===== src/rtl/palette_scheduler.sv =====
// -----------------------------------------------------------------------------
// palette_scheduler
//
// Per-frame sequencer for the serial character-matrix LED path. On each frame
// request it walks pixels 0..NUM_PIXELS-1 in order. For each pixel it:
//   * computes a palette ROM address from the latched mode, the pixel index and
//     a scrolling offset,
//   * masks the ROM colour with the character generator's on/off bit, and
//   * hands the colour to the LED serialiser over a valid/ready handshake.
// The scroll offset advances once every FRAMES_PER_STEP completed frames, which
// produces the rainbow scroll.
//
// Ports:
//   clk          in   system clock; all state changes on the rising edge
//   rst          in   asynchronous active-high reset
//   frame_start  in   one-cycle frame request; honoured only while idle
//   mode         in   0 scroll, 1 fixed, 2 flat-cycle, 3 reserved (acts as 0)
//   color_sel    in   palette entry used in fixed mode
//   rom_addr     out  palette ROM address (combinational)
//   rom_data     in   palette ROM colour, combinational from rom_addr (GRB)
//   pixel_index  out  index of the pixel being fetched or presented
//   pixel_on     in   character-generator bit for pixel_index (combinational)
//   pixel_valid  out  pixel_color is valid
//   pixel_ready  in   serialiser accepts the pixel
//   pixel_color  out  masked colour
//   frame_done   out  one-cycle pulse after the last pixel handshake
//   busy         out  high whenever the sequencer is not idle
//
// Handshake: a pixel transfers on a rising edge where pixel_valid and
// pixel_ready are both high. Once pixel_valid is raised, pixel_valid,
// pixel_color and pixel_index hold their values until that transfer; the
// serialiser may hold pixel_ready low for any number of cycles.
// -----------------------------------------------------------------------------
module palette_scheduler #(
    parameter int NUM_PIXELS      = 40,
    parameter int PIX_WIDTH       = 6,
    parameter int ADDR_WIDTH      = 4,
    parameter int DATA_WIDTH      = 24,
    parameter int FRAMES_PER_STEP = 4
) (
    input  logic                  clk,
    input  logic                  rst,
    input  logic                  frame_start,
    input  logic [1:0]            mode,
    input  logic [ADDR_WIDTH-1:0] color_sel,
    output logic [ADDR_WIDTH-1:0] rom_addr,
    input  logic [DATA_WIDTH-1:0] rom_data,
    output logic [PIX_WIDTH-1:0]  pixel_index,
    input  logic                  pixel_on,
    output logic                  pixel_valid,
    input  logic                  pixel_ready,
    output logic [DATA_WIDTH-1:0] pixel_color,
    output logic                  frame_done,
    output logic                  busy
);

    // Frame counter wide enough to hold FRAMES_PER_STEP-1 (at least one bit).
    localparam int FCW = (FRAMES_PER_STEP > 1) ? $clog2(FRAMES_PER_STEP) : 1;

    localparam logic [PIX_WIDTH-1:0] LAST_PIX   = PIX_WIDTH'(NUM_PIXELS - 1);
    localparam logic [FCW-1:0]       LAST_FRAME = FCW'(FRAMES_PER_STEP - 1);

    localparam logic [1:0] MODE_FIXED = 2'd1;
    localparam logic [1:0] MODE_FLAT  = 2'd2;

    typedef enum logic [1:0] {
        IDLE    = 2'd0,
        FETCH   = 2'd1,
        PRESENT = 2'd2,
        DONE    = 2'd3
    } state_t;

    state_t                  state_q,       state_d;
    logic [PIX_WIDTH-1:0]    pix_idx_q,     pix_idx_d;
    logic [ADDR_WIDTH-1:0]   offset_q,      offset_d;
    logic [FCW-1:0]          frame_cnt_q,   frame_cnt_d;
    logic [1:0]              mode_q,        mode_d;
    logic [ADDR_WIDTH-1:0]   color_sel_q,   color_sel_d;
    logic                    valid_q,       valid_d;
    logic [DATA_WIDTH-1:0]   color_q,       color_d;
    logic                    done_q,        done_d;
    logic                    busy_q,        busy_d;

    // -------------------------------------------------------------------------
    // Palette address. Only meaningful during FETCH, but driven from the same
    // function in every state so the ROM sees a steady, glitch-free address.
    // All additions wrap modulo the ROM size (carry dropped). Mode 3 falls into
    // the scroll branch.
    // -------------------------------------------------------------------------
    always_comb begin
        rom_addr = pix_idx_q[ADDR_WIDTH-1:0] + offset_q;
        case (mode_q)
            MODE_FIXED: rom_addr = color_sel_q;
            MODE_FLAT:  rom_addr = offset_q;
            default:    rom_addr = pix_idx_q[ADDR_WIDTH-1:0] + offset_q;
        endcase
    end

    // -------------------------------------------------------------------------
    // Next-state logic.
    // -------------------------------------------------------------------------
    always_comb begin
        state_d     = state_q;
        pix_idx_d   = pix_idx_q;
        offset_d    = offset_q;
        frame_cnt_d = frame_cnt_q;
        mode_d      = mode_q;
        color_sel_d = color_sel_q;
        valid_d     = valid_q;
        color_d     = color_q;
        done_d      = 1'b0;

        case (state_q)
            IDLE: begin
                // Mode and colour select are captured here so the whole frame
                // uses one consistent setting, whatever the inputs do later.
                if (frame_start) begin
                    mode_d      = mode;
                    color_sel_d = color_sel;
                    pix_idx_d   = '0;
                    state_d     = FETCH;
                end
            end

            FETCH: begin
                color_d = pixel_on ? rom_data : '0;
                valid_d = 1'b1;
                state_d = PRESENT;
            end

            PRESENT: begin
                if (valid_q && pixel_ready) begin
                    valid_d = 1'b0;
                    if (pix_idx_q == LAST_PIX) begin
                        // Raise frame_done for exactly the DONE cycle.
                        done_d  = 1'b1;
                        state_d = DONE;
                    end else begin
                        pix_idx_d = pix_idx_q + PIX_WIDTH'(1);
                        state_d   = FETCH;
                    end
                end
            end

            DONE: begin
                // The offset only moves here, so it is constant for a frame.
                if (frame_cnt_q == LAST_FRAME) begin
                    frame_cnt_d = '0;
                    offset_d    = offset_q + ADDR_WIDTH'(1);
                end else begin
                    frame_cnt_d = frame_cnt_q + FCW'(1);
                end
                state_d = IDLE;
            end

            default: begin
                state_d = IDLE;
            end
        endcase

        // Registered busy tracks the state it will be in next cycle.
        busy_d = (state_d != IDLE);
    end

    // -------------------------------------------------------------------------
    // State registers. Reset aborts any frame in flight: no frame_done, and the
    // offset and frame counter restart from zero.
    // -------------------------------------------------------------------------
    always_ff @(posedge clk or posedge rst) begin
        if (rst) begin
            state_q     <= IDLE;
            pix_idx_q   <= '0;
            offset_q    <= '0;
            frame_cnt_q <= '0;
            mode_q      <= '0;
            color_sel_q <= '0;
            valid_q     <= 1'b0;
            color_q     <= '0;
            done_q      <= 1'b0;
            busy_q      <= 1'b0;
        end else begin
            state_q     <= state_d;
            pix_idx_q   <= pix_idx_d;
            offset_q    <= offset_d;
            frame_cnt_q <= frame_cnt_d;
            mode_q      <= mode_d;
            color_sel_q <= color_sel_d;
            valid_q     <= valid_d;
            color_q     <= color_d;
            done_q      <= done_d;
            busy_q      <= busy_d;
        end
    end

    assign pixel_index = pix_idx_q;
    assign pixel_valid = valid_q;
    assign pixel_color = color_q;
    assign frame_done  = done_q;
    assign busy        = busy_q;

endmodule


===== config.mk =====
export PLATFORM = asap7
export DESIGN_NAME = palette_scheduler
export DESIGN_NICKNAME = d
export VERILOG_FILES = /design/src/rtl/palette_scheduler.sv
export SDC_FILE = /design/constraint.sdc
export NUM_CORES = 1
export LEC_CHECK = 0
export BUFFER_PORTS_ARGS = -buffer_cell BUFx2_ASAP7_75t_R
export CORE_ASPECT_RATIO = 1.1
export CORE_MARGIN = 1.2
export CORE_UTILIZATION = 45
export CORNER = TC
export DETAILED_ROUTE_END_ITERATION = 10
export PLACE_DENSITY_LB_ADDON = 0.3
export SLEW_MARGIN = 20
export SYNTH_ARGS = -nofsm -noshare
export SYNTH_HDL_FRONTEND = slang
export SYNTH_SLANG_ARGS = --single-unit

===== constraint.sdc =====
# times in ps, capacitances in fF
create_clock -name clk -period 285 [get_ports clk]
set_clock_uncertainty 15 [all_clocks]
set_input_delay 14.25 -clock clk [delete_from_list [all_inputs] [get_ports clk]]
set_output_delay 14.25 -clock clk [all_outputs]
set_load 1 [all_outputs]

**Yosys cells after proc, flatten, opt, wreduce, memory -nomap -nowiden**

Index checks and enable logic that the tools add are counted.

- Register bits: 47
- Output and inout bits: 37

- $add $sub $neg: 4
- Eq/ne operators: 10
- Multiplexer cells: 16
- Reductions and logical operators: 9

Operators by type and width:

| operator | count |
|---|---|
| $mux 24 | 1 |
| $mux 6 | 3 |
| $pmux 6 s2 | 1 |
| $eq 2x2->1 const B | 4 |
| $mux 2 | 4 |
| $pmux 2 s4 | 1 |
| $pmux 4 s2 | 1 |
| $add 6x1->6 const B | 1 |
| $eq 6x6->1 const B | 1 |
| $ne 2x2->1 const B | 3 |
| $reduce_and 2->1 | 3 |
| $reduce_bool 2->1 | 3 |
| $add 4x1->4 const B | 1 |
| $add 4x4->4 | 1 |
| $eq 2x1->1 const B | 2 |
| $mux 1 | 4 |
| $reduce_and 4->1 | 1 |
| $add 2x1->2 const B | 1 |
| $logic_not 2->1 | 1 |
| $pmux 1 s2 | 1 |
| $logic_and 1x1->1 | 1 |

**Logic depth before layout (Yosys ltp)**

- Word-level depth: 5
- Gate-level depth with buffers: 8
- Gate-level depth less buffers: 6

**Least setup slack after synthesis**

OpenSTA, ideal clock, no wires.

- Kind: register to output
- From: register pix_idx_q[0] (netlist: pixel_index[0])
- To: output rom_addr[2]
- Arrival: 251.7 ps
- Setup slack: 4.1 ps
- Cell stages (with the launch flop): 9
- Buffers on the path: 2
- Path through: DFFASRHQNx1 BUFx4f OR2x2 BUFx2 FAx1 XOR2x2 OR3x1 AO21x1 AND3x1

- Longest elaborated chain between the ends: 2

RTL lines:

| element | line | text |
|---|---|---|
| start, declared | 74 | `logic [PIX_WIDTH-1:0] pix_idx_q, pix_idx_d;` |
| start signal, assigned | 183 | `pix_idx_q <= pix_idx_d;` |
| $add 4x4->4 | 95 | `default: rom_addr = pix_idx_q[ADDR_WIDTH-1:0] + offset_q;` |
| $pmux 4 s2 | 92 | `case (mode_q)` |
| end, declared | 46 | `output logic [ADDR_WIDTH-1:0] rom_addr,` |

Every way passes these cells.

**Worst setup path in the final report**

- From: register pix_idx_q[0] (netlist: pixel_index[0])
- To: output rom_addr[3]

Same word-level chain as after synthesis.

==> PnR_summary.wiki <==
{| class="wikitable"
! Metric !! Value
|-
| Router iterations before antenna repair || 4
|-
| Data required time at the worst endpoint || 256 ps
|-
| Post-synthesis async set-or-reset flop share || 100%
|-
| Area growth from synthesis to final layout || 50.4%
|-
| First-iteration detailed-routing DRC count || 89
|-
| Final #Nets || 532
|-
| Clock transition time at the flip-flop clock pins of the worst setup and hold paths || 39 ps
|-
| Synthesized-area fraction occupied by and/or/nand/nor cells || 21.1%
|-
| Number of CTS-inserted buffers || 5
|-
| I/O Pins || 72
|-
| Die Ht || 11.9 um
|-
| Highest fanout seen on the critical path || 6
|-
| CP Capture Type || primary output
|-
| Leading cell type by number of instances after synthesis || DFFASRHQNx1
|-
| Number of sinks driven by the clock tree || 47
|-
| Most Used Layer, Global Route || M3
|-
| Post-DP HPWL || 561 um
|-
| Highest ir drop seen on vdd || 5.02 mV
|-
| Adder and majority gate portion of the synthesized area || 1.27%
|-
| Number of instances on the worst hold path || 5
|-
| Maximum clock rate || 2990 MHz
|-
| Final Slew Violations || 0
|-
| Remaining number of nets flagged by the antenna check after routing || 0
|-
| Vias/cell || 5.90
|-
| Register-to-register setup slack || 7 ps
|-
| Power Dens Cells || 19300 nW/um^2
|-
| Number of fill cells || 378
|-
| Worst Hold End || state_q[0]$_DFF_PP0_
|-
| Post-Place Worst Slack || 2.32 ps
|-
| Minimum period implied by the final worst setup slack || 334 ps
|-
| Largest buffer count on any clock path || 2
|-
| Final setup violation count || 3
|-
| Wire length of the first global-routing pass || 1.47 mm
|-
| Failing checks || setup timing
|-
| Worst skew pair latency || 55 ps
|-
| Pin count of the biggest net entering global routing || 48
|-
| Maximum level of the CTS H-tree || 2
|-
| Source of the worst hold timing path || pixel_ready
|-
| Final hold violation count || 0
|-
| Share of cells above drive strength 1 || 49.9%
|-
| Synth Register Bits || 47
|-
| Crit start category || register
|-
| Worst R2R Start || pixel_index[1]$_DFFE_PP0P_
|-
| Antenna Cells || 0
|-
| Share of the synthesized area in the top cell type || 48.4%
|-
| Setup_tns || -140 ps
|-
| Mapped Area || 36.8 um^2
|-
| WP data arrival || 305 ps
|-
| Biggest area contributors in the synthesized netlist || DFFASRHQNx1, AO21x1, AND3x1
|-
| Path category of the worst min-delay check || in2reg
|-
| Combinational family with the most area after synthesis || simple AND/OR/NAND/NOR gates
|-
| Crit path setup slack, layout || -49.1 ps
|-
| Max Cap Viol || 0
|-
| Leading cell types by count after synthesis || DFFASRHQNx1, INVx1, AO21x1
|-
| GR Util M4 || 3.92%
|-
| Yosys top cell by area || DFFASRHQNx1
|-
| Worst-Margin Slew || 212 ps
|-
| Buffers on Ports || 71
|-
| Total power || 0.00107 W
|-
| Complex-gate fraction of the synthesized area || 18.4%
|-
| Gate count after technology mapping || 261
|-
| Remaining max-slew budget at the tightest pin || 33.6%
|-
| Starting Density || 47.0%
|-
| Unrepaired setup endpoints after global routing || yes
|-
| Global-route congestion overflow total || 0
|-
| Prevailing post-synth register cell || DFFASRHQNx1
|-
| FF-to-FF End || pixel_index[4]$_DFFE_PP0P_
|-
| Total placed instance area || 46.2 um^2
|-
| Depth of the worst register-to-register path || 6
|-
| Summed area of non-filler cells in the final layout || 55.4 um^2
|-
| Sequential element share of the synthesized area || 48.4%
|-
| Detailed-route DRC error count || 0
|-
| Die area || 131 um^2
|-
| Clock root cell || BUFx2
|-
| GR M2 Demand/Resource || 15.9%
|-
| Final core utilization || 70.8%
|-
| Run status || finished, violations left
|-
| Static leakage || 43.1 nW
|-
| Routed wirelength normalized by instance count || 1.58 um
|-
| Routability Congestion || 0.520
|-
| Detailed Route WL || 895 um
|-
| Overall global routing resource usage || 8.66%
|-
| Class of the most critical setup path || reg2out
|-
| M3 track demand over resource || 19.8%
|-
| Post-synthesis cell type count || 36
|-
| TritonCTS clock tree || done
|-
| Mapped Avg Cell Area || 0.141 um^2
|-
| Count of synthesis-stage warnings from yosys || 1
|-
| Total via count after detailed routing || 3333
|-
| CORE AREA || 78.3 um^2
|-
| Number of global-route vias before repair || 3283
|-
| Row count || 34
|-
| Die span in x || 11.0 um
|-
| XOR/XNOR share of the synthesized area || 1.78%
|-
| Part of the cycle the worst path needs || 117%
|}
[state kept, by name (all words and copies together), names as in the netlist]
signal and flops:
busy 1, color_sel_q 4, frame_cnt_q 2, frame_done 1, mode_q 2, offset_q 4, pixel_color 24, pixel_index 6
pixel_valid 1, state_q 2
[layout make-up]
| type | count | area (um^2) | share of cell area, % |
|---|---|---|---|
| Tap cell | 68 | 1.98 | 3.58 |
| Sequential cell | 47 | 17.8 | 32.1 |
| Clock buffer | 8 | 0.714 | 1.29 |
| Inverter | 42 | 1.97 | 3.55 |
| Multi-Input combinational cell | 155 | 15.7 | 28.4 |
| Timing Repair Buffer | 198 | 15.2 | 27.4 |
| Tie cell | 47 | 2.06 | 3.71 |
[how the worst max path moves through the flow]
| stage | start | end | cells past startpoint |
|---|---|---|---|
| 2_1_floorplan | pixel_index[0]$_DFFE_PP0P_ | rom_addr[2] | 8 |
| 3_3_place_gp | pixel_index[1]$_DFFE_PP0P_ | pixel_index[4]$_DFFE_PP0P_ | 6 |
| 3_5_place_dp | pixel_index[1]$_DFFE_PP0P_ | pixel_index[4]$_DFFE_PP0P_ | 6 |
| 4_1_cts | offset_q[0]$_DFFE_PP0P_ | rom_addr[2] | 7 |
| 5_1_grt | offset_q[0]$_DFFE_PP0P_ | rom_addr[3] | 7 |
| 6_report | pixel_index[0]$_DFFE_PP0P_ | rom_addr[3] | 7 |
[what timing repair did]
action	4_1_cts	5_1_grt
endpoints found under the setup margin	5	10
hold buffers	96	1
resized for setup	8	6
pin swaps	15	5
hold endpoints to repair	82	1
setup buffers	12	3
[metal layers]
metal | part of all wire [%] | wire [um] | up-vias
M1 | - | - | 1286
M2 | 30 | 272 | 1760
M3 | 54 | 480 | 250
M4 | 12 | 105 | 37
M5 | 4.1 | 37 | 0
M6 | 0 | 0 | 0
M7 | 0 | 0 | -
[cell usage in the layout (no fill, tap or decap), types with 7 or more instances in the layout]
master         n
INVx1         36
OR3x1         10
DFFASRHQNx1   47
AO21x1        33
BUFx2        171
AND2x2         7
TIEHIx1       47
OA21x2        11
BUFx3         32
AND3x1        30
NAND2x1       19
[kinds of logic (layout without fill, tap and decap cells)]
| logic type | Yosys count | after routing |
|---|---|---|
| AOI/OAI and AO/OA | 65 | 65 |
| buffers and inverters | 58 | 248 |
| adders and majority gates | 3 | 3 |
| and+or+nand+nor | 83 | 83 |
| other | 1 | 47 |
| xor gates and xnor gates | 4 | 4 |
| DFF | 47 | 47 |
[critical path, stage by stage (launching register included)]
cell,delay (ps)
DFFASRHQNx1,72
BUFx6f,25
OA22x2,24
OA22x2,35
OR5x1,44
AND3x1,17
AND4x1,15
BUFx3,17
[power by group]
part / switching (W) / total (W) / internal (W) / leakage (nW)
logic: 0.000296 / 0.000635 / 0.000340 / 34.7
clock network: 0.0000579 / 0.0000973 / 0.0000394 / 0.784
registers: 0.0000478 / 0.000335 / 0.000287 / 7.64
total: 0.000401 / 0.00107 / 0.000666 / 43.1
[metrics by stage]
stage,std cells,hold slack [ps]
after CTS,563,2.78
after detailed placement,448,27.0
final,565,4.87
after global routing,565,2.60
after global placement,448,26.4
after floorplan,307,1.59
No activity file was read; power rests on OpenSTA's default activity.
